==> src/rtl/dma_controller_pkg.sv <==
// dma_controller_pkg: shared DMA constants and the transfer FSM state encoding.
package dma_controller_pkg;

  localparam int DMA_WORD_SIZE   = 16;
  localparam int DMA_BLOCK_WORDS = 12;
  localparam int DMA_CNT_W       = 4;

  typedef enum logic [2:0] {
    ST_IDLE    = 3'd0,
    ST_REQUEST = 3'd1,
    ST_FETCH   = 3'd2,
    ST_WRITE   = 3'd3,
    ST_DONE    = 3'd4
  } dma_state_e;

endpackage

==> src/rtl/dma_addr_gen.sv <==
// dma_addr_gen: base-address register and acknowledged-word counter; the write
// address is the modular sum of the two, so it wraps naturally at the top of memory.
module dma_addr_gen
  import dma_controller_pkg::*;
#(
  parameter int WORD_SIZE = DMA_WORD_SIZE
) (
  input  logic                 clk,
  input  logic                 reset_n,
  input  logic                 load,
  input  logic [WORD_SIZE-1:0] base_addr,
  input  logic                 incr,
  output logic [WORD_SIZE-1:0] mem_addr,
  output logic [DMA_CNT_W-1:0] dma_counter
);

  logic [WORD_SIZE-1:0] base_q;
  logic [DMA_CNT_W-1:0] cnt_q;

  // Latch base and clear count on start; step count once per acknowledged write
  always_ff @(posedge clk or negedge reset_n) begin
    if (!reset_n) begin
      base_q <= '0;
      cnt_q  <= '0;
    end else if (load) begin
      base_q <= base_addr;
      cnt_q  <= '0;
    end else if (incr) begin
      cnt_q  <= cnt_q + DMA_CNT_W'(1);
    end
  end

  assign mem_addr    = base_q + WORD_SIZE'(cnt_q);
  assign dma_counter = cnt_q;

endmodule

==> src/rtl/dma_controller.sv <==
// dma_controller: bus-master engine copying BLOCK_WORDS device words into memory
// after winning the BR/BG handshake; freezes in place whenever the grant is withdrawn.
module dma_controller
  import dma_controller_pkg::*;
#(
  parameter int WORD_SIZE   = DMA_WORD_SIZE,
  parameter int BLOCK_WORDS = DMA_BLOCK_WORDS
) (
  input  logic                 clk,
  input  logic                 reset_n,
  input  logic                 cmd_start,
  input  logic [WORD_SIZE-1:0] cmd_addr,
  output logic                 busy,
  output logic                 BR,
  input  logic                 BG,
  input  logic                 dev_valid,
  input  logic [WORD_SIZE-1:0] dev_data,
  output logic                 dev_ready,
  output logic [WORD_SIZE-1:0] mem_addr,
  output logic [WORD_SIZE-1:0] mem_data,
  output logic                 mem_write,
  input  logic                 mem_ack,
  output logic [DMA_CNT_W-1:0] dma_counter,
  output logic                 dma_end
);

  localparam logic [DMA_CNT_W:0] LAST_CNT = (DMA_CNT_W+1)'(BLOCK_WORDS);

  dma_state_e           state_q;
  dma_state_e           state_d;
  logic [WORD_SIZE-1:0] hold_q;
  logic                 end_q;
  logic                 load;
  logic                 accept;
  logic                 incr;
  logic [DMA_CNT_W:0]   cnt_next;

  assign load     = (state_q == ST_IDLE) && cmd_start;
  assign accept   = dev_ready && dev_valid;
  assign incr     = mem_write && mem_ack;
  assign cnt_next = {1'b0, dma_counter} + (DMA_CNT_W+1)'(1);

  dma_addr_gen #(
    .WORD_SIZE (WORD_SIZE)
  ) u_addr_gen (
    .clk         (clk),
    .reset_n     (reset_n),
    .load        (load),
    .base_addr   (cmd_addr),
    .incr        (incr),
    .mem_addr    (mem_addr),
    .dma_counter (dma_counter)
  );

  // State register
  always_ff @(posedge clk or negedge reset_n) begin
    if (!reset_n) state_q <= ST_IDLE;
    else          state_q <= state_d;
  end

  // Next-state logic; a withdrawn grant simply blocks the FETCH/WRITE exits
  always_comb begin
    state_d = state_q;
    case (state_q)
      ST_IDLE:    if (cmd_start) state_d = ST_REQUEST;
      ST_REQUEST: if (BG)        state_d = ST_FETCH;
      ST_FETCH:   if (accept)    state_d = ST_WRITE;
      ST_WRITE:   if (incr)      state_d = (cnt_next == LAST_CNT) ? ST_DONE : ST_FETCH;
      ST_DONE:    if (!BG)       state_d = ST_IDLE;
      default:                   state_d = ST_IDLE;
    endcase
  end

  // State decodes; BG gating is the only input-to-output path
  always_comb begin
    BR        = 1'b0;
    busy      = 1'b0;
    dev_ready = 1'b0;
    mem_write = 1'b0;
    case (state_q)
      ST_REQUEST: begin
        BR   = 1'b1;
        busy = 1'b1;
      end
      ST_FETCH: begin
        BR        = 1'b1;
        busy      = 1'b1;
        dev_ready = BG;
      end
      ST_WRITE: begin
        BR        = 1'b1;
        busy      = 1'b1;
        mem_write = BG;
      end
      ST_DONE:  busy = 1'b1;
      default: ;
    endcase
  end

  // Holding register keeps the accepted word stable for the whole write handshake
  always_ff @(posedge clk or negedge reset_n) begin
    if (!reset_n)    hold_q <= '0;
    else if (accept) hold_q <= dev_data;
  end

  // Completion pulse marks only the first DONE cycle, however long BG lingers
  always_ff @(posedge clk or negedge reset_n) begin
    if (!reset_n) end_q <= 1'b0;
    else          end_q <= (state_q == ST_WRITE) && (state_d == ST_DONE);
  end

  assign mem_data = hold_q;
  assign dma_end  = end_q;

endmodule
==> config.mk <==
export PLATFORM = asap7
export DESIGN_NAME = dma_controller
export DESIGN_NICKNAME = d
export VERILOG_FILES = /design/src/rtl/dma_controller_pkg.sv /design/src/rtl/dma_addr_gen.sv /design/src/rtl/dma_controller.sv
export SDC_FILE = /design/constraint.sdc
export NUM_CORES = 1
export LEC_CHECK = 0
export BUFFER_PORTS_ARGS = -buffer_cell BUFx2_ASAP7_75t_R
export CORE_UTILIZATION = 40
export CORNER = BC
export CTS_CLUSTER_SIZE = 25
export DETAILED_ROUTE_END_ITERATION = 12
export PLACE_DENSITY = 0.68
export SLEW_MARGIN = 20
export SYNTH_ARGS = -nofsm -noshare
export SYNTH_HDL_FRONTEND = slang
export SYNTH_SLANG_ARGS = --single-unit
export TNS_END_PERCENT = 5
==> constraint.sdc <==
# times in ps, capacitances in fF
create_clock -name clk -period 250 [get_ports clk]
set_input_delay 62.5 -clock clk [delete_from_list [all_inputs] [get_ports clk]]
set_output_delay 62.5 -clock clk [all_outputs]
set_load 5 [all_outputs]
==> asap7_excerpts/config.mk <==
# From asap7/config.mk (excerpt)
# The design's config.mk overrides what is set with ?=.
export DONT_USE_CELLS          = *x1p*_ASAP7* *xp*_ASAP7*
export DONT_USE_CELLS          += SDF* ICG*
export IO_PLACER_H             ?= M4
export IO_PLACER_V             ?= M5
export PLACE_DENSITY ?= 0.60
export MIN_ROUTING_LAYER       ?= M2
export MIN_CLK_ROUTING_LAYER   ?= M4
export MAX_ROUTING_LAYER       ?= M7
==> asap7_excerpts/tech.lef <==
# From asap7/lef/asap7_tech_1x_201209.lef (excerpt)
LAYER M1
  TYPE ROUTING ;
  DIRECTION VERTICAL ;
  PITCH 0.036 ;
  WIDTH 0.018 ;
END M1
LAYER M2
  TYPE ROUTING ;
  DIRECTION HORIZONTAL ;
  WIDTH 0.018 ;
  PITCH 0.045 0.036 ;
END M2
LAYER M3
  TYPE ROUTING ;
  DIRECTION VERTICAL ;
  PITCH 0.036 ;
  WIDTH 0.018 ;
END M3
LAYER M4
  TYPE ROUTING ;
  DIRECTION HORIZONTAL ;
  PITCH 0.048 ;
  WIDTH 0.024 ;
END M4
LAYER M5
  TYPE ROUTING ;
  DIRECTION VERTICAL ;
  PITCH 0.048 ;
  WIDTH 0.024 ;
END M5
LAYER M6
  TYPE ROUTING ;
  DIRECTION HORIZONTAL ;
  PITCH 0.064 ;
  WIDTH 0.032 ;
END M6
LAYER M7
  TYPE ROUTING ;
  DIRECTION VERTICAL ;
  PITCH 0.064 ;
  WIDTH 0.032 ;
  TYPE ROUTING ;
  DIRECTION VERTICAL ;
END M7
# From asap7/lef/asap7sc7p5t_28_R_1x_220121a.lef (excerpt)
SITE asap7sc7p5t
  CLASS CORE ;
  SIZE 0.054 BY 0.270 ;
END asap7sc7p5t
==> asap7_excerpts/setRC.tcl <==
# From asap7/setRC.tcl (excerpt)
# kohm/um and fF/um, for estimates until the routed wires are extracted.
set_layer_rc -layer M2 -resistance 4.62311E-02 -capacitance 1.84542E-01
set_layer_rc -layer M3 -resistance 3.63251E-02 -capacitance 1.53955E-01
set_layer_rc -layer M4 -resistance 2.03083E-02 -capacitance 1.89434E-01
set_layer_rc -layer M5 -resistance 1.93005E-02 -capacitance 1.71593E-01
set_layer_rc -layer M6 -resistance 1.18619E-02 -capacitance 1.76146E-01
set_layer_rc -layer M7 -resistance 1.25311E-02 -capacitance 1.47030E-01
set_wire_rc -signal -resistance 3.23151E-02 -capacitance 1.73323E-01
set_wire_rc -clock -resistance 5.13971E-02 -capacitance 1.44549E-01
==> asap7_excerpts/cells.lib <==
/* Excerpt of the cell library that the flow read, with its values unchanged. Cells: for some kinds
   of gate, the type with the most instances after synthesis (run 1). Some cells of the worst setup
   path after synthesis (run 1) are included. Some of that path's arcs have their delay table, with
   only the index points near the path's slews and loads. Of an arc's conditions, only those that
   set its delay on the path are kept. Further tables are examples, with their first few index
   points only. All files have the units and conditions of the first. Other cells, attributes and
   tables are omitted. */
/* asap7/lib/NLDM/asap7sc7p5t_AO_RVT_FF_nldm_211120.lib.gz */
library (asap7sc7p5t_AO_RVT_FF_nldm_211120) {
  delay_model : table_lookup;
  capacitive_load_unit (1,ff);
  leakage_power_unit : "1pW";
  time_unit : "1ps";
  voltage_unit : "1V";
  nom_temperature : 0;
  nom_voltage : 0.77;
  operating_conditions (PVT_0P77V_0C) {
    process : 1;
    temperature : 0;
    voltage : 0.77;
  }
  power_lut_template (power_template_7x7_x1) {
    variable_1 : input_transition_time;
    variable_2 : total_output_net_capacitance;
  }
  cell (AO21x1_ASAP7_75t_R) {
    area : 0.08748;
    leakage_power () {
      value : 82.0151;
    }
    pin (Y) {
      direction : output;
      function : "(A1 * A2) + (B)";
      max_capacitance : 46.08;
      internal_power () {
        related_pin : "B";
        when : "(!A1 * !A2)";
        rise_power (power_template_7x7_x1) {
          index_1 ("5, 10, 20");
          index_2 ("0.72, 1.44");
          values ( \
            "0.124563, 0.130423", \
            "0.118582, 0.123404", \
            "0.11508, 0.119451" \
          );
        }
      }
    }
    pin (A1) {
      direction : input;
      capacitance : 0.620008;
    }
    pin (A2) {
      direction : input;
      capacitance : 0.634173;
    }
    pin (B) {
      direction : input;
      capacitance : 0.634463;
    }
  }
}
/* asap7/lib/NLDM/asap7sc7p5t_INVBUF_RVT_FF_nldm_220122.lib.gz */
library (asap7sc7p5t_INVBUF_RVT_FF_nldm_211120) {
  lu_table_template (delay_template_7x7_x1) {
    variable_1 : input_net_transition;
    variable_2 : total_output_net_capacitance;
  }
  cell (INVx1_ASAP7_75t_R) {
    area : 0.04374;
    pin (Y) {
      direction : output;
      function : "!A";
      max_capacitance : 46.08;
      timing () {
        related_pin : "A";
        timing_sense : negative_unate;
        timing_type : combinational;
        cell_rise (delay_template_7x7_x1) {
          index_1 ("10, 20, 40");
          index_2 ("5.76, 11.52");
          values ( \
            "20.1878, 35.2695", \
            "23.6779, 38.7117", \
            "30.6086, 45.8807" \
          );
        }
      }
    }
    pin (A) {
      direction : input;
      capacitance : 0.683716;
    }
  }
}
/* asap7/lib/NLDM/asap7sc7p5t_SIMPLE_RVT_FF_nldm_211120.lib.gz */
library (asap7sc7p5t_SIMPLE_RVT_FF_nldm_250407) {
  lu_table_template (delay_template_7x7) {
    variable_1 : input_net_transition;
    variable_2 : total_output_net_capacitance;
  }
  cell (FAx1_ASAP7_75t_R) {
    area : 0.20412;
    pin (CON) {
      direction : output;
      function : "(!A * !B) + (!A * !CI) + (!B * !CI)";
      max_capacitance : 46.08;
      timing () {
        related_pin : "A";
        timing_sense : negative_unate;
        timing_type : combinational;
        when : "(!B * CI)";
        cell_fall (delay_template_7x7) {
          index_1 ("20, 40, 80");
          index_2 ("1.44, 2.88");
          values ( \
            "17.4043, 23.3177", \
            "20.5431, 27.0434", \
            "25.0048, 32.6845" \
          );
        }
      }
    }
    pin (SN) {
      direction : output;
      function : "(A * B * !CI) + (A * !B * CI) + (!A * B * CI) + (!A * !B * !CI)";
      max_capacitance : 46.08;
    }
    pin (A) {
      direction : input;
      capacitance : 2.04328;
    }
    pin (B) {
      direction : input;
      capacitance : 2.24198;
    }
    pin (CI) {
      direction : input;
      capacitance : 1.65129;
    }
  }
  cell (MAJx2_ASAP7_75t_R) {
    area : 0.13122;
    pin (Y) {
      direction : output;
      function : "(A * B) + (A * C) + (B * C)";
      max_capacitance : 92.16;
      timing () {
        related_pin : "C";
        timing_sense : positive_unate;
        timing_type : combinational;
        when : "(!A * B)";
        cell_fall (delay_template_7x7) {
          index_1 ("5, 10, 20, 40");
          index_2 ("1.44, 2.88, 5.76, 11.52");
          values ( \
            "19.4787, 22.0238, 26.22, 33.548", \
            "20.8327, 23.3755, 27.5774, 34.9111", \
            "23.2751, 25.8125, 30.0167, 37.3536", \
            "27.2151, 29.8201, 34.1, 41.498" \
          );
        }
      }
    }
    pin (A) {
      direction : input;
      capacitance : 0.660089;
    }
    pin (B) {
      direction : input;
      capacitance : 1.2507;
    }
    pin (C) {
      direction : input;
      capacitance : 1.07706;
    }
  }
  cell (NOR2x1_ASAP7_75t_R) {
    area : 0.08748;
    cell_leakage_power : 45.8729;
    leakage_power () {
      value : 45.8729;
    }
    pin (Y) {
      direction : output;
      function : "(!A * !B)";
      max_capacitance : 46.08;
    }
    pin (A) {
      direction : input;
      capacitance : 1.08944;
    }
    pin (B) {
      direction : input;
      capacitance : 1.10419;
    }
  }
  cell (OR5x1_ASAP7_75t_R) {
    area : 0.11664;
    pin (Y) {
      direction : output;
      function : "(A) + (B) + (C) + (D) + (E)";
      max_capacitance : 46.08;
      timing () {
        related_pin : "E";
        timing_sense : positive_unate;
        timing_type : combinational;
        cell_fall (delay_template_7x7) {
          index_1 ("20, 40");
          index_2 ("0.72, 1.44, 2.88");
          values ( \
            "33.7983, 36.968, 42.1233", \
            "36.176, 39.3605, 44.5211" \
          );
        }
      }
    }
    pin (A) {
      direction : input;
      capacitance : 0.56734;
    }
    pin (B) {
      direction : input;
      capacitance : 0.522478;
    }
    pin (C) {
      direction : input;
      capacitance : 0.520474;
    }
    pin (D) {
      direction : input;
      capacitance : 0.52088;
    }
    pin (E) {
      direction : input;
      capacitance : 0.561649;
    }
  }
  cell (XOR2x2_ASAP7_75t_R) {
    area : 0.16038;
    pin (Y) {
      direction : output;
      function : "(A * !B) + (!A * B)";
      max_capacitance : 92.16;
      timing () {
        related_pin : "B";
        timing_sense : non_unate;
        timing_type : combinational;
        cell_rise (delay_template_7x7) {
          index_1 ("10, 20");
          index_2 ("2.88, 5.76");
          values ( \
            "28.0178, 32.4869", \
            "30.9757, 35.4471" \
          );
        }
      }
    }
    pin (A) {
      direction : input;
      capacitance : 0.995826;
    }
    pin (B) {
      direction : input;
      capacitance : 1.08174;
    }
  }
}
/* asap7/lib/NLDM/asap7sc7p5t_SEQ_RVT_FF_nldm_220123.lib */
library (asap7sc7p5t_SEQ_RVT_FF_nldm_220123) {
  lu_table_template (delay_template_7x7) {
    variable_1 : input_net_transition;
    variable_2 : total_output_net_capacitance;
  }
  power_lut_template (passive_power_template_7x1) {
    variable_1 : input_transition_time;
  }
  cell (DFFASRHQNx1_ASAP7_75t_R) {
    area : 0.37908;
    leakage_power () {
      value : 190.671;
    }
    pin (QN) {
      direction : output;
      function : "IQN";
      max_capacitance : 46.08;
      timing () {
        related_pin : "CLK";
        timing_sense : non_unate;
        timing_type : rising_edge;
        cell_fall (delay_template_7x7) {
          index_1 ("5, 10");
          index_2 ("2.88, 5.76");
          values ( \
            "46.7566, 56.3899", \
            "48.2945, 57.9249" \
          );
        }
      }
    }
    pin (CLK) {
      direction : input;
      capacitance : 0.503152;
      internal_power () {
        when : "(!D * !RESETN * !SETN * !QN)";
        rise_power (passive_power_template_7x1) {
          index_1 ("5, 10, 20");
          values ( \
            "0.3345, 0.32966, 0.324972" \
          );
        }
      }
    }
    pin (D) {
      direction : input;
      capacitance : 0.623429;
    }
    pin (RESETN) {
      direction : input;
      capacitance : 0.802909;
    }
    pin (SETN) {
      direction : input;
      capacitance : 1.16446;
    }
    ff (IQN,IQNN) {
      clear : "!SETN";
      clocked_on : "CLK";
      next_state : "!D";
      preset : "!RESETN";
    }
  }
}
The excerpt's cells in the synthesized netlist (run 1)
{"cell": "DFFASRHQNx1", "n": 40, "area_um2": 15.163}
{"cell": "AO21x1", "n": 34, "area_um2": 2.974}
{"cell": "NOR2x1", "n": 34, "area_um2": 2.974}
{"cell": "INVx1", "n": 29, "area_um2": 1.268}
{"cell": "XOR2x2", "n": 8, "area_um2": 1.283}
{"cell": "MAJx2", "n": 3, "area_um2": 0.394}
{"cell": "OR5x1", "n": 2, "area_um2": 0.233}
{"cell": "FAx1", "n": 1, "area_um2": 0.204}
{"cell": "other types (24)", "n": 73, "area_um2": 8.019}
{"cell": "all cells", "n": 224, "area_um2": 32.513}

Worst setup path after synthesis (run 1), arc by arc
No wires, ideal clock.
{"block": "synth_launch", "path_type": "register to output", "launch_clock_arrival_ps": 0.0}
{"cell": "DFFASRHQNx1", "pins": "CLK to QN", "edges": "rise to fall", "input_slew_ps": 0.0, "load_fF": 3.50, "cell_delay_ps": 47.3}
{"cell": "INVx1", "pins": "A to Y", "edges": "fall to rise", "input_slew_ps": 29.8, "load_fF": 7.04, "cell_delay_ps": 30.4}
{"cell": "FAx1", "pins": "A to CON", "edges": "rise to fall", "input_slew_ps": 46.3, "load_fF": 2.00, "cell_delay_ps": 23.8}
{"cell": "MAJx2", "pins": "C to Y", "edges": "fall to fall", "input_slew_ps": 33.4, "load_fF": 1.08, "cell_delay_ps": 25.3}
{"cell": "MAJx2", "pins": "C to Y", "edges": "fall to fall", "input_slew_ps": 8.8, "load_fF": 6.99, "cell_delay_ps": 28.8}
{"cell": "OR5x1", "pins": "E to Y", "edges": "fall to fall", "input_slew_ps": 22.8, "load_fF": 1.08, "cell_delay_ps": 35.7}
{"cell": "XOR2x2", "pins": "B to Y", "edges": "fall to rise", "input_slew_ps": 13.6, "load_fF": 5.00, "cell_delay_ps": 32.4}
{"block": "synth_path_end", "t_arrival_ps": 223.7, "t_required_ps": 187.5, "slack_ps": -36.2}

==> results of run 1 <==
[registers in the layout, indices dropped and copies added, names as in the netlist]
signal	flops
u_addr_gen.base_q	16
dma_end	1
u_addr_gen.dma_counter	4
state_q	3
mem_data	16
[path summary, 6_finish.rpt]
check                                                           start                                 to
min in group asynchronous                                     reset_n  u_addr_gen.base_q[12]$_DFFE_PN0P_
worst min register to register                mem_data[4]$_DFFE_PN0P_            mem_data[4]$_DFFE_PN0P_
worst max register to register                   state_q[0]$_DFF_PN0_  u_addr_gen.base_q[15]$_DFFE_PN0P_
max in group asynchronous                                     reset_n   u_addr_gen.base_q[7]$_DFFE_PN0P_
worst min-delay path                                     cmd_addr[12]  u_addr_gen.base_q[12]$_DFFE_PN0P_
worst max-delay path            u_addr_gen.dma_counter[0]$_DFFE_PN0P_                       mem_addr[14]
[power groups by stage]
stage          clock [mW]  combinational [mW]  sequential (mW)
3_5_place_dp            0                1.11            0.507
5_1_grt             0.140                1.24            0.513
2_1_floorplan           0               0.804            0.518
4_1_cts             0.133                1.20            0.505
6_report            0.129                1.19            0.504
3_3_place_gp            0                1.10            0.505
[stage by stage]
step / TNS [ps] / util (%) / hold slack (ps)
finish: -527 / 55.5 / 33.2
global route: -656 / 55.5 / 30.1
CTS: -548 / 55.5 / 31.9
detailed placement: -110 / 53.4 / 50.4
global placement: -91.0 / 53.4 / 50.2
floorplan: -131 / - / 45.6
[cell type report]
cell class                      instances  share of cell area [%]
Tap cell                               66                    4.34
Tie cell                               40                    3.95
Timing Repair Buffer                   99                    18.6
Inverter                               29                    2.89
Clock buffer                            8                    1.55
Multi-Input combinational cell        143                    34.4
Sequential cell                        40                    34.2
[repair_timing]
action                     CTS  global route
pin swaps                   11             1
setup endpoints to repair   15            14
cloned                       1             0
resized for setup           30             0
setup buffers                1             0
[cell families after synthesis]
kind of cell	synth area share (%)
adder cells (fa/ha/maj)	1.84
flip-flops	46.6
AO/OA/AOI/OAI	15.2
AND/OR/NAND/NOR	20.7
buffers and inverters	7.04
XOR/XNOR	8.43
other	0.135
[placed cells by master (no fill, tap or decap), types with 2 or more instances in the layout]
master	synthesis	layout
AND2x2_ASAP7_75t_R	3	2
AND3x1_ASAP7_75t_R	2	2
AND4x1_ASAP7_75t_R	2	2
AO21x1_ASAP7_75t_R	34	34
BUFx2_ASAP7_75t_R	6	75
BUFx3_ASAP7_75t_R	5	21
BUFx6f_ASAP7_75t_R	1	10
DFFASRHQNx1_ASAP7_75t_R	40	40
INVx1_ASAP7_75t_R	29	28
MAJx2_ASAP7_75t_R	3	4
NAND2x1_ASAP7_75t_R	8	7
NOR2x1_ASAP7_75t_R	34	34
OA211x2_ASAP7_75t_R	4	4
OA21x2_ASAP7_75t_R	5	5
OAI21x1_ASAP7_75t_R	3	3
OR2x2_ASAP7_75t_R	3	3
OR3x1_ASAP7_75t_R	8	8
OR4x1_ASAP7_75t_R	4	4
OR4x2_ASAP7_75t_R	2	2
OR5x1_ASAP7_75t_R	2	2
TIEHIx1_ASAP7_75t_R	1	40
XNOR2x2_ASAP7_75t_R	8	8
XOR2x2_ASAP7_75t_R	8	8
[worst max-delay path: cells and delay by family, from the launching register on]
family                   cells  cell delay (ps)
adder cells (fa/ha/maj)      3               67
AND/OR/NAND/NOR              2               49
flip-flops                   1               47
XOR/XNOR                     1               26
buffers and inverters        1               14
[routing by layer]
layer | up-vias | wire length [um]
M2 | 1274 | 231
M6 | 0 | 0
M5 | 0 | 47
M7 | - | 0
M1 | 952 | -
M3 | 107 | 302
M4 | 56 | 40
[cells in the mapped netlist]
master,count
AND2x2_ASAP7_75t_R,3
AND3x1_ASAP7_75t_R,2
AND4x1_ASAP7_75t_R,2
AND5x2_ASAP7_75t_R,1
AO21x1_ASAP7_75t_R,34
AO22x1_ASAP7_75t_R,1
AOI211x1_ASAP7_75t_R,1
AOI21x1_ASAP7_75t_R,1
BUFx2_ASAP7_75t_R,6
BUFx3_ASAP7_75t_R,5
BUFx6f_ASAP7_75t_R,1
DFFASRHQNx1_ASAP7_75t_R,40
FAx1_ASAP7_75t_R,1
INVx1_ASAP7_75t_R,29
MAJx2_ASAP7_75t_R,3
NAND2x1_ASAP7_75t_R,8
NAND3x1_ASAP7_75t_R,1
NOR2x1_ASAP7_75t_R,34
OA211x2_ASAP7_75t_R,4
OA21x2_ASAP7_75t_R,5
OA31x2_ASAP7_75t_R,1
OAI21x1_ASAP7_75t_R,3
OR2x2_ASAP7_75t_R,3
OR3x1_ASAP7_75t_R,8
OR3x4_ASAP7_75t_R,1
OR4x1_ASAP7_75t_R,4
OR4x2_ASAP7_75t_R,2
OR5x1_ASAP7_75t_R,2
TIEHIx1_ASAP7_75t_R,1
XNOR2x2_ASAP7_75t_R,8
XOR2x1_ASAP7_75t_R,1
XOR2x2_ASAP7_75t_R,8
==> tab_implementation.tex, run 1 <==
\begin{tabular}{lr}
\hline
Metric & Value \\
\hline
\multicolumn{2}{l}{\textbf{Outcome}} \\
Run status & finished, violations left \\
Failing checks & negative setup slack \\
\multicolumn{2}{l}{\textbf{Yosys}} \\
Post-Synthesis Mean Instance Area & 0.145 um2 \\
Synthesized instance count & 224 \\
Netlist area before placement & 32.5 um2 \\
Top area cells in the synthesized netlist & DFFASRHQNx1\_ASAP7\_75t\_R (47\%), AO21x1\_ASAP7\_75t\_R (9.1\%), NOR2x1\_ASAP7\_75t\_R (9.1\%) \\
Fraction of the yosys area taken by sequential cells & 46.6\% \\
Yosys warning total & 1 \\
Number of unique standard cell types used by synthesis & 32 \\
Top cell type's share of synthesized area & 46.6\% \\
Top cell type by total area after synthesis & DFFASRHQNx1\_ASAP7\_75t\_R \\
Yosys reg bits & 40 \\
\multicolumn{2}{l}{\textbf{STA}} \\
Maximum frequency from static timing analysis & 3280 MHz \\
Hold violation total from the final report & 0 \\
Final Max Tran Viols & 0 \\
Setup Viol. Count Final & 14 \\
Transition at the pin with the smallest max-transition slack & 134 ps \\
Clock skew after layout & 2.93 ps \\
Unrepaired setup endpoints after global routing & yes \\
Part of the cycle the worst path needs & 122\% \\
Relative slew margins & 58.2\% \\
Time the worst path needs with I/O delays and setup & 305 ps \\
Final setup margin & -54.7 ps \\
\multicolumn{2}{l}{\textbf{Detailed routing}} \\
Antenna viol nets, final & 0 \\
Remaining DRCs & 0 \\
Via count & 2,389 \\
Average vias per placed instance & 5.62 \\
Count of routing violations after the opening detailed-route iteration & 50 \\
Count of TritonRoute iterations in the first routing pass & 3 \\
Routed WL & 622 um \\
WL per Instance & 1.46 um \\
\multicolumn{2}{l}{\textbf{Clock network}} \\
Maximum root-to-sink buffer count & 2 \\
Clock tree from TritonCTS & done \\
Clock buffer count from CTS & 5 \\
Clock insertion delay at the later pin of the skew report & 38 ps \\
Root buf cell & BUFx2\_ASAP7\_75t\_R \\
Clock transition at the register clock pins on the worst setup and hold paths after CTS & 26 ps \\
CTS H-tree lvls & 2 \\
Post-cts hold buffer count & 0 \\
Total number of clock tree sinks & 40 \\
\multicolumn{2}{l}{\textbf{Global routing}} \\
Number of global-route vias before repair & 2,430 \\
Largest net degree at the start of global routing & 41 \\
Global-route wire length before repair & 1050 um \\
GR Layer Usage M4 & 2.31\% \\
Global router's overall resource usage & 6.55\% \\
Overflow left after global routing & 0 \\
Global-route M2 utilization & 13.2\% \\
Global routing usage on M3 & 13.1\% \\
GRT busiest layer & M2 \\
\multicolumn{2}{l}{\textbf{Power and ir drop}} \\
Total power of the final layout & 1.83 mW \\
Sequential group share of total power & 27.6\% \\
Switching Share & 42.2\% \\
Leakage power figure & 22.5 nW \\
Switching component of the power & 0.771 mW \\
Internal power of the cells & 1.05 mW \\
Portion of total power attributed to the clock network & 7.1\% \\
Power per Cell Area & 41,200 mW/mm2 \\
Peak ir drop on the vdd network & 7.77 mV \\
Combinational share of power & 65.3\% \\
\multicolumn{2}{l}{\textbf{Floorplanning}} \\
Area of the core & 79.9 um2 \\
Number of I/O pins & 79 \\
Area enclosed by the die boundary & 121 um2 \\
Starting density of the core & 40.7\% \\
Height of the die & 11.0 um \\
Row cnt & 33 \\
Die Width & 11.0 um \\
\multicolumn{2}{l}{\textbf{Critical path}} \\
Critical-path cell with the highest stage delay & DFFASRHQNx1\_ASAP7\_75t\_R \\
Type of the worst setup path & reg -> out \\
Largest driver fanout on the critical path & 5 \\
Worst path cell trace & NOR2x1, FAx1, MAJx2, MAJx2, OR5x1, XOR2x2, BUFx6f \\
Arrival time of the worst setup path & 242 ps \\
Most Frequent Cell on Critical Path & MAJx2\_ASAP7\_75t\_R \\
Setup slack of the worst register-to-register path & 58 ps \\
Crit end category & primary output \\
Worst stage delay on the critical path & 47 ps \\
Critical Path Source Type & register \\
Worst EP required & 188 ps \\
Logic depth of the worst register-to-register path & 5 \\
\multicolumn{2}{l}{\textbf{Place}} \\
Inst Count DP & 415 \\
Port Buffer Count & 78 \\
HPWL after DPL & 484 um \\
Standard cell area after detailed placement & 42.6 um2 \\
Global placement routability congestion & 0.522 \\
Worst slack after detailed placement & -20.9 ps \\
\multicolumn{2}{l}{\textbf{Finish}} \\
Synth-to-layout area growth & 36.3\% \\
Layout Nets & 397 \\
Fraction of final layout cells sized beyond drive strength 1 & 41.5\% \\
Antenna diode instance count & 0 \\
Multi-input logic area & 15.3 um2 \\
Final Instance Count excl. Fillers & 425 \\
Post-route cell area & 44.3 um2 \\
Flip-flop and latch area & 15.2 um2 \\
Fillers & 454 \\
\multicolumn{2}{l}{\textbf{Hold path}} \\
Worst hold path class & in -> reg \\
Hold path cells & 2 \\
\multicolumn{2}{l}{\textbf{Run}} \\
Max-cap violations & 0 \\
\hline
\end{tabular}
Power figures use the tool's default switching activity.
==> run 2: changes to the inputs <==
- CORE_UTILIZATION: 40 -> 47
- PLACE_DENSITY: 0.68 -> 0.78
- TNS_END_PERCENT: 5 -> 30
==> run 2 against run 1 <==
Against the previous run:
- the run still ends with negative setup slack unresolved
- core utilization rose by 12 points
- first-iteration DRC count up 100%
- critical endpoint is now mem_addr[9]
- largest power group unchanged
- critical path depth did not move
==> tab_implementation.tex, run 2 (same netlist as run 1, synthesis figures left out) <==
\begin{tabular}{lr}
\hline
Metric & Value \\
\hline
\multicolumn{2}{l}{\textbf{Place}} \\
HPWL after DPL & 481 um (was 484 um) \\
Port Buffer Count & 78 (unchanged) \\
Global placement routability congestion & 0.540 (was 0.522) \\
Inst Count DP & 411 (was 415) \\
\multicolumn{2}{l}{\textbf{Floorplanning}} \\
Starting density of the core & 48.6\% (was 40.7\%) \\
Height of the die & 10.3 um (was 11.0 um) \\
Area of the core & 66.9 um2 (was 79.9 um2) \\
Row cnt & 30 (was 33) \\
Area enclosed by the die boundary & 106 um2 (was 121 um2) \\
Number of I/O pins & 79 (unchanged) \\
Die Width & 10.3 um (was 11.0 um) \\
\multicolumn{2}{l}{\textbf{Clock network}} \\
Clock tree from TritonCTS & done (unchanged) \\
Root buf cell & BUFx2\_ASAP7\_75t\_R (unchanged) \\
Clock insertion delay at the later pin of the skew report & 38 ps (about the same) \\
Total number of clock tree sinks & 40 (unchanged) \\
Maximum root-to-sink buffer count & 2 (unchanged) \\
CTS H-tree lvls & 2 (unchanged) \\
Clock buffer count from CTS & 5 (unchanged) \\
Post-cts hold buffer count & 0 (unchanged) \\
Clock transition at the register clock pins on the worst setup and hold paths after CTS & 25 ps (was 26 ps) \\
\multicolumn{2}{l}{\textbf{Detailed routing}} \\
Count of routing violations after the opening detailed-route iteration & 102 (was 50) \\
Average vias per placed instance & 5.65 (was 5.62) \\
Remaining DRCs & 0 (unchanged) \\
Antenna viol nets, final & 0 (unchanged) \\
Via count & 2,397 (was 2,389) \\
Count of TritonRoute iterations in the first routing pass & 4 (was 3) \\
WL per Instance & 1.47 um (was 1.46 um) \\
Routed WL & 624 um (was 622 um) \\
\multicolumn{2}{l}{\textbf{Power and ir drop}} \\
Power per Cell Area & 42,100 mW/mm2 (was 41,200 mW/mm2) \\
Switching Share & 41.5\% (was 42.2\%) \\
Portion of total power attributed to the clock network & 6.8\% (was 7.1\%) \\
Peak ir drop on the vdd network & 10.1 mV (was 7.77 mV) \\
Leakage power figure & 23.2 nW (was 22.5 nW) \\
Combinational share of power & 66.5\% (was 65.3\%) \\
Sequential group share of total power & 26.7\% (was 27.6\%) \\
Internal power of the cells & 1.11 mW (was 1.05 mW) \\
Switching component of the power & 0.784 mW (was 0.771 mW) \\
\multicolumn{2}{l}{\textbf{Critical path}} \\
Worst EP required & 188 ps (about the same) \\
RR Startpoint & state\_q[2]\$\_DFF\_PN0\_ (was state\_q[0]\$\_DFF\_PN0\_) \\
Crit end category & primary output (unchanged) \\
Critical Path Source Type & register (unchanged) \\
Type of the worst setup path & reg -> out (unchanged) \\
Critical Path Start & u\_addr\_gen.base\_q[0]\$\_DFFE\_PN0P\_ (was u\_addr\_gen.dma\_counter[0]\$\_DFFE\_PN0P\_) \\
Arrival time of the worst setup path & 244 ps (was 242 ps) \\
Largest driver fanout on the critical path & 5 (unchanged) \\
\multicolumn{2}{l}{\textbf{Global routing}} \\
Global-route wire length before repair & 1040 um (was 1050 um) \\
Overflow left after global routing & 0 (unchanged) \\
Number of global-route vias before repair & 2,333 (was 2,430) \\
Global router's overall resource usage & 7.39\% (was 6.55\%) \\
Largest net degree at the start of global routing & 41 (unchanged) \\
\multicolumn{2}{l}{\textbf{STA}} \\
Maximum frequency from static timing analysis & 3260 MHz (was 3280 MHz) \\
Transition at the pin with the smallest max-transition slack & 134 ps (about the same) \\
Final setup margin & -56.7 ps (was -54.7 ps) \\
Final Max Tran Viols & 0 (unchanged) \\
Time the worst path needs with I/O delays and setup & 307 ps (was 305 ps) \\
Hold violation total from the final report & 0 (unchanged) \\
Setup TNS Final & -593 ps (was -527 ps) \\
Unrepaired setup endpoints after global routing & yes (unchanged) \\
Setup Viol. Count Final & 14 (unchanged) \\
Relative slew margins & 58.1\% (was 58.2\%) \\
Clock skew after layout & 3.57 ps (was 2.93 ps) \\
Part of the cycle the worst path needs & 123\% (was 122\%) \\
\multicolumn{2}{l}{\textbf{Finish}} \\
Antenna diode instance count & 0 (unchanged) \\
Layout Nets & 402 (was 397) \\
Synth-to-layout area growth & 38.0\% (was 36.3\%) \\
Flip-flop and latch area & 15.2 um2 (unchanged) \\
Fraction of final layout cells sized beyond drive strength 1 & 42.3\% (was 41.5\%) \\
Final Instance Count excl. Fillers & 424 (was 425) \\
Fillers & 379 (was 454) \\
Commonest cells after routing, fill and taps aside & BUFx2\_ASAP7\_75t\_R (71), DFFASRHQNx1\_ASAP7\_75t\_R (40), TIEHIx1\_ASAP7\_75t\_R (40) (was BUFx2\_ASAP7\_75t\_R (75), DFFASRHQNx1\_ASAP7\_75t\_R (40), TIEHIx1\_ASAP7\_75t\_R (40)) \\
Most common cell after layout, fill and taps aside & BUFx2\_ASAP7\_75t\_R (unchanged) \\
Multi-input logic area & 15.3 um2 (unchanged) \\
\multicolumn{2}{l}{\textbf{Hold path}} \\
Worst Min Path Start & cmd\_addr[4] (was cmd\_addr[12]) \\
Worst hold path class & in -> reg (unchanged) \\
\multicolumn{2}{l}{\textbf{Run}} \\
Max-cap violations & 0 (unchanged) \\
\multicolumn{2}{l}{\textbf{Outcome}} \\
Failing checks & negative setup slack (unchanged) \\
Run status & finished, violations left (unchanged) \\
\hline
\end{tabular}
[run 2: routing by layer]
layer	wire [um]	share of wire, %	GRT usage, %
M7	0	0	0
M6	0	0	0
M5	55	8.8	4.63
M4	48	7.7	2.66
M3	294	47	14.0
M2	226	36	15.2
[run 2: worst paths after layout]
| kind | end | slack, ps | depth (start not counted) |
|---|---|---|---|
| worst max-delay path | mem_addr[9] | -57 | 7 |
| worst min-delay path | u_addr_gen.base_q[4]$_DFFE_PN0P_ | 33 | 2 |
| worst max register to register | u_addr_gen.base_q[12]$_DFFE_PN0P_ | 53 | 5 |
| worst min register to register | mem_data[4]$_DFFE_PN0P_ | 50 | 2 |
| max in group asynchronous | u_addr_gen.base_q[8]$_DFFE_PN0P_ | 177 | 1 |
| min in group asynchronous | mem_data[1]$_DFFE_PN0P_ | 42 | 1 |
[run 2: power groups by stage]
stage	Sequential [mW]	Clock (mW)	Combinational, mW
3_3_place_gp	0.504	0	1.11
2_1_floorplan	0.518	0	0.804
6_report	0.505	0.128	1.26
3_5_place_dp	0.507	0	1.12
5_1_grt	0.513	0.137	1.30
4_1_cts	0.505	0.130	1.25
[run 2: final cells by class]
cell class | instances | share of cell area [%]
Clock buffer | 8 | 1.53
Timing Repair Buffer | 104 | 20.0
Multi-Input combinational cell | 143 | 34.0
Sequential cell | 40 | 33.8
Inverter | 29 | 2.86
Tap cell | 60 | 3.90
Tie cell | 40 | 3.90
[run 2: critical path: stages (launching register included)]
cell and delay, ps:
DFFASRHQNx1_ASAP7_75t_R 48, NOR2x1_ASAP7_75t_R 15, FAx1_ASAP7_75t_R 18, MAJx2_ASAP7_75t_R 25, MAJx2_ASAP7_75t_R 24, OR3x4_ASAP7_75t_R 36, XOR2x1_ASAP7_75t_R 19, BUFx3_ASAP7_75t_R 18
[run 2: what timing repair did]
item	in CTS	in global routing
pin swaps	11	3
resized for setup	39	3
gates cloned	1	0
setup buffers	4	0
setup endpoints to repair	15	14
[run 2: stage by stage]
step / instance area [um2] / setup WS (ps) / total power [mW] / util (%) / hold WS [ps]
2_1_floorplan: 34.2 / -24.1 / 1.32 / - / 45.6
4_1_cts: 44.8 / -54.6 / 1.88 / 66.9 / 32.8
3_3_place_gp: 42.6 / -17.6 / 1.62 / 63.7 / 49.2
3_5_place_dp: 42.6 / -20.2 / 1.63 / 63.7 / 49.3
5_1_grt: 44.9 / -63.5 / 1.95 / 67.1 / 30.9
6_report: 44.9 / -56.7 / 1.89 / 67.1 / 33.5
==> run 3: changes to the inputs <==
- CORE_ASPECT_RATIO: not set -> 0.6
==> run 3 against run 2 <==
Against the previous run:
- the run still ends with negative setup slack unresolved
- combinational power hardly changed
- highest routed layer unchanged
- cell count decreased by 4.5%
- die area grew 1.0%
==> tab_implementation.tex, run 3 (same netlist as run 1, synthesis figures left out) <==
\begin{tabular}{lr}
\hline
Metric & Value \\
\hline
\multicolumn{2}{l}{\textbf{Critical path}} \\
Bufs and invs on worst path & 1 (unchanged) \\
Crit end category & primary output (unchanged) \\
Worst EP required & 188 ps (about the same) \\
Critical-path cell with the highest stage delay & DFFASRHQNx1\_ASAP7\_75t\_R (unchanged) \\
Arrival time of the worst setup path & 247 ps (was 244 ps) \\
Type of the worst setup path & reg -> out (unchanged) \\
Largest driver fanout on the critical path & 7 (was 5) \\
Critical Path Source Type & register (unchanged) \\
Gate family responsible for the most delay along the worst path & adder cells (unchanged) \\
Worst stage delay on the critical path & 46 ps (was 48 ps) \\
Worst path cell trace & NOR2x1, FAx1, MAJx2, MAJx2, OR5x1, XOR2x2, BUFx6f (was NOR2x1, FAx1, MAJx2, MAJx2, OR3x4, XOR2x1, BUFx3) \\
Most Frequent Cell on Critical Path & MAJx2\_ASAP7\_75t\_R (unchanged) \\
\multicolumn{2}{l}{\textbf{Outcome}} \\
Failing checks & negative setup slack (unchanged) \\
Run status & finished, violations left (unchanged) \\
\multicolumn{2}{l}{\textbf{Finish}} \\
Layout Nets & 397 (was 402) \\
Fraction of final layout cells sized beyond drive strength 1 & 41.8\% (was 42.3\%) \\
Post-route cell area & 44.3 um2 (was 44.9 um2) \\
Fillers & 348 (was 379) \\
Most common cell after layout, fill and taps aside & BUFx2\_ASAP7\_75t\_R (unchanged) \\
Commonest cells after routing, fill and taps aside & BUFx2\_ASAP7\_75t\_R (64), DFFASRHQNx1\_ASAP7\_75t\_R (40), TIEHIx1\_ASAP7\_75t\_R (40) (was BUFx2\_ASAP7\_75t\_R (71), DFFASRHQNx1\_ASAP7\_75t\_R (40), TIEHIx1\_ASAP7\_75t\_R (40)) \\
Antenna diode instance count & 0 (unchanged) \\
Synth-to-layout area growth & 36.4\% (was 38.0\%) \\
Final design utilization & 66.8\% (was 67.1\%) \\
\multicolumn{2}{l}{\textbf{Clock network}} \\
Clock transition at the register clock pins on the worst setup and hold paths after CTS & 18 ps (was 25 ps) \\
Clock insertion delay at the later pin of the skew report & 42 ps (was 38 ps) \\
Total number of clock tree sinks & 40 (unchanged) \\
CTS H-tree lvls & 2 (unchanged) \\
Maximum root-to-sink buffer count & 2 (unchanged) \\
Root buf cell & BUFx4\_ASAP7\_75t\_R (was BUFx2\_ASAP7\_75t\_R) \\
Clock tree from TritonCTS & done (unchanged) \\
Clock buffer count from CTS & 5 (unchanged) \\
\multicolumn{2}{l}{\textbf{Hold path}} \\
Worst hold path class & in -> reg (unchanged) \\
\multicolumn{2}{l}{\textbf{Global routing}} \\
Largest net degree at the start of global routing & 41 (unchanged) \\
Global router's overall resource usage & 7.71\% (was 7.39\%) \\
Overflow left after global routing & 0 (unchanged) \\
Number of global-route vias before repair & 2,298 (was 2,333) \\
Global-route wire length before repair & 1060 um (was 1040 um) \\
\multicolumn{2}{l}{\textbf{Place}} \\
HPWL after DPL & 505 um (was 481 um) \\
Port Buffer Count & 78 (unchanged) \\
Global placement routability congestion & 0.518 (was 0.540) \\
Standard cell area after detailed placement & 42.0 um2 (was 42.6 um2) \\
\multicolumn{2}{l}{\textbf{Detailed routing}} \\
Routed WL & 667 um (was 624 um) \\
Antenna viol nets, final & 0 (unchanged) \\
WL per Instance & 1.65 um (was 1.47 um) \\
Average vias per placed instance & 6.10 (was 5.65) \\
Count of TritonRoute iterations in the first routing pass & 2 (was 4) \\
Via count & 2,472 (was 2,397) \\
Remaining DRCs & 0 (unchanged) \\
Count of routing violations after the opening detailed-route iteration & 77 (was 102) \\
\multicolumn{2}{l}{\textbf{STA}} \\
Clock skew after layout & 1.90 ps (was 3.57 ps) \\
Part of the cycle the worst path needs & 124\% (was 123\%) \\
Maximum frequency from static timing analysis & 3230 MHz (was 3260 MHz) \\
Final Max Tran Viols & 0 (unchanged) \\
Final setup margin & -60.0 ps (was -56.7 ps) \\
Unrepaired setup endpoints after global routing & yes (unchanged) \\
Hold violation total from the final report & 0 (unchanged) \\
Setup TNS Final & -636 ps (was -593 ps) \\
Time the worst path needs with I/O delays and setup & 310 ps (was 307 ps) \\
Post-route worst hold slack & 31.2 ps (was 33.5 ps) \\
Transition at the pin with the smallest max-transition slack & 137 ps (was 134 ps) \\
Relative slew margins & 57.2\% (was 58.1\%) \\
Setup Viol. Count Final & 14 (unchanged) \\
\multicolumn{2}{l}{\textbf{Floorplanning}} \\
Area enclosed by the die boundary & 108 um2 (was 106 um2) \\
Starting density of the core & 49.0\% (was 48.6\%) \\
Die Width & 12.7 um (was 10.3 um) \\
Height of the die & 8.44 um (was 10.3 um) \\
Number of I/O pins & 79 (unchanged) \\
Area of the core & 66.4 um2 (was 66.9 um2) \\
Row cnt & 23 (was 30) \\
\multicolumn{2}{l}{\textbf{Power and ir drop}} \\
Power per Cell Area & 43,200 mW/mm2 (was 42,100 mW/mm2) \\
Peak ir drop on the vdd network & 23.3 mV (was 10.1 mV) \\
Leakage power figure & 23.1 nW (was 23.2 nW) \\
\multicolumn{2}{l}{\textbf{Run}} \\
Max-cap violations & 0 (unchanged) \\
\hline
\end{tabular}
-- run 3: cell count changes in the layout (fill, tap and decap cells not counted), sizes merged --
cell	previous run	this run
BUF	112	107
INV	29	30
MAJ	4	3
-- run 3: final timing paths --
kind                                                        from                                 to  slack, ps  cells past startpoint
setup / recovery           u_addr_gen.dma_counter[0]$_DFFE_PN0P_                       mem_addr[14]        -60                      7
hold / removal                                      cmd_addr[12]  u_addr_gen.base_q[12]$_DFFE_PN0P_         31                      2
setup reg to reg                            state_q[2]$_DFF_PN0_  u_addr_gen.base_q[15]$_DFFE_PN0P_         44                      5
hold reg to reg                          mem_data[4]$_DFFE_PN0P_            mem_data[4]$_DFFE_PN0P_         50                      2
max in group asynchronous                                reset_n               state_q[2]$_DFF_PN0_        179                      1
min in group asynchronous                                reset_n            mem_data[3]$_DFFE_PN0P_         42                      1
-- run 3: metrics by stage --
stage	worst slack [ps]	power [mW]	cells
2_1_floorplan	-24.1	1.32	263
3_3_place_gp	-21.0	1.61	394
3_5_place_dp	-22.6	1.62	394
4_1_cts	-58.7	1.87	404
5_1_grt	-66.1	1.97	405
6_report	-60.0	1.92	405
-- run 3: worst reg2reg max path, delay by kind of cell, from the launching register on --
family | cells | stage delay [ps]
and+or+nand+nor | 3 | 77
DFF | 1 | 69
buffers and inverters | 1 | 33
AOI/OAI and AO/OA | 1 | 15
-- run 3: final cells by class --
class                           instances  area [um2]  share of cell area [%]
Clock buffer                            7       0.860                    1.94
Clock inverter                          1      0.0729                   0.164
Inverter                               29        1.30                    2.93
Multi-Input combinational cell        142        15.1                    34.1
Sequential cell                        40        15.2                    34.2
Tap cell                               46        1.34                    3.03
Tie cell                               40        1.75                    3.95
Timing Repair Buffer                  100        8.72                    19.7
-- run 3: metal layers --
| layer | routed length (um) | global-route usage (%) | vias to the layer above |
|---|---|---|---|
| M1 | - | - | 950 |
| M7 | 0 | 0 | - |
| M3 | 274 | 13.1 | 163 |
| M4 | 74 | 3.87 | 43 |
| M6 | 0 | 0 | 0 |
| M5 | 31 | 2.69 | 0 |
| M2 | 286 | 18.5 | 1316 |
-- run 3: power breakdown --
part | internal, mW | total [mW] | switching (mW)
registers | 0.400 | 0.505 | 0.105
logic | 0.639 | 1.24 | 0.605
clock network | 0.0859 | 0.166 | 0.0801
total | 1.13 | 1.92 | 0.790
-- run 3: timing repair --
action	in CTS	in global routing
endpoints found under the setup margin	15	14
gates resized for setup	29	16
pin swaps	9	8
endpoints found under the hold margin	0	0
setup buffers	2	1
hold buffers	0	0
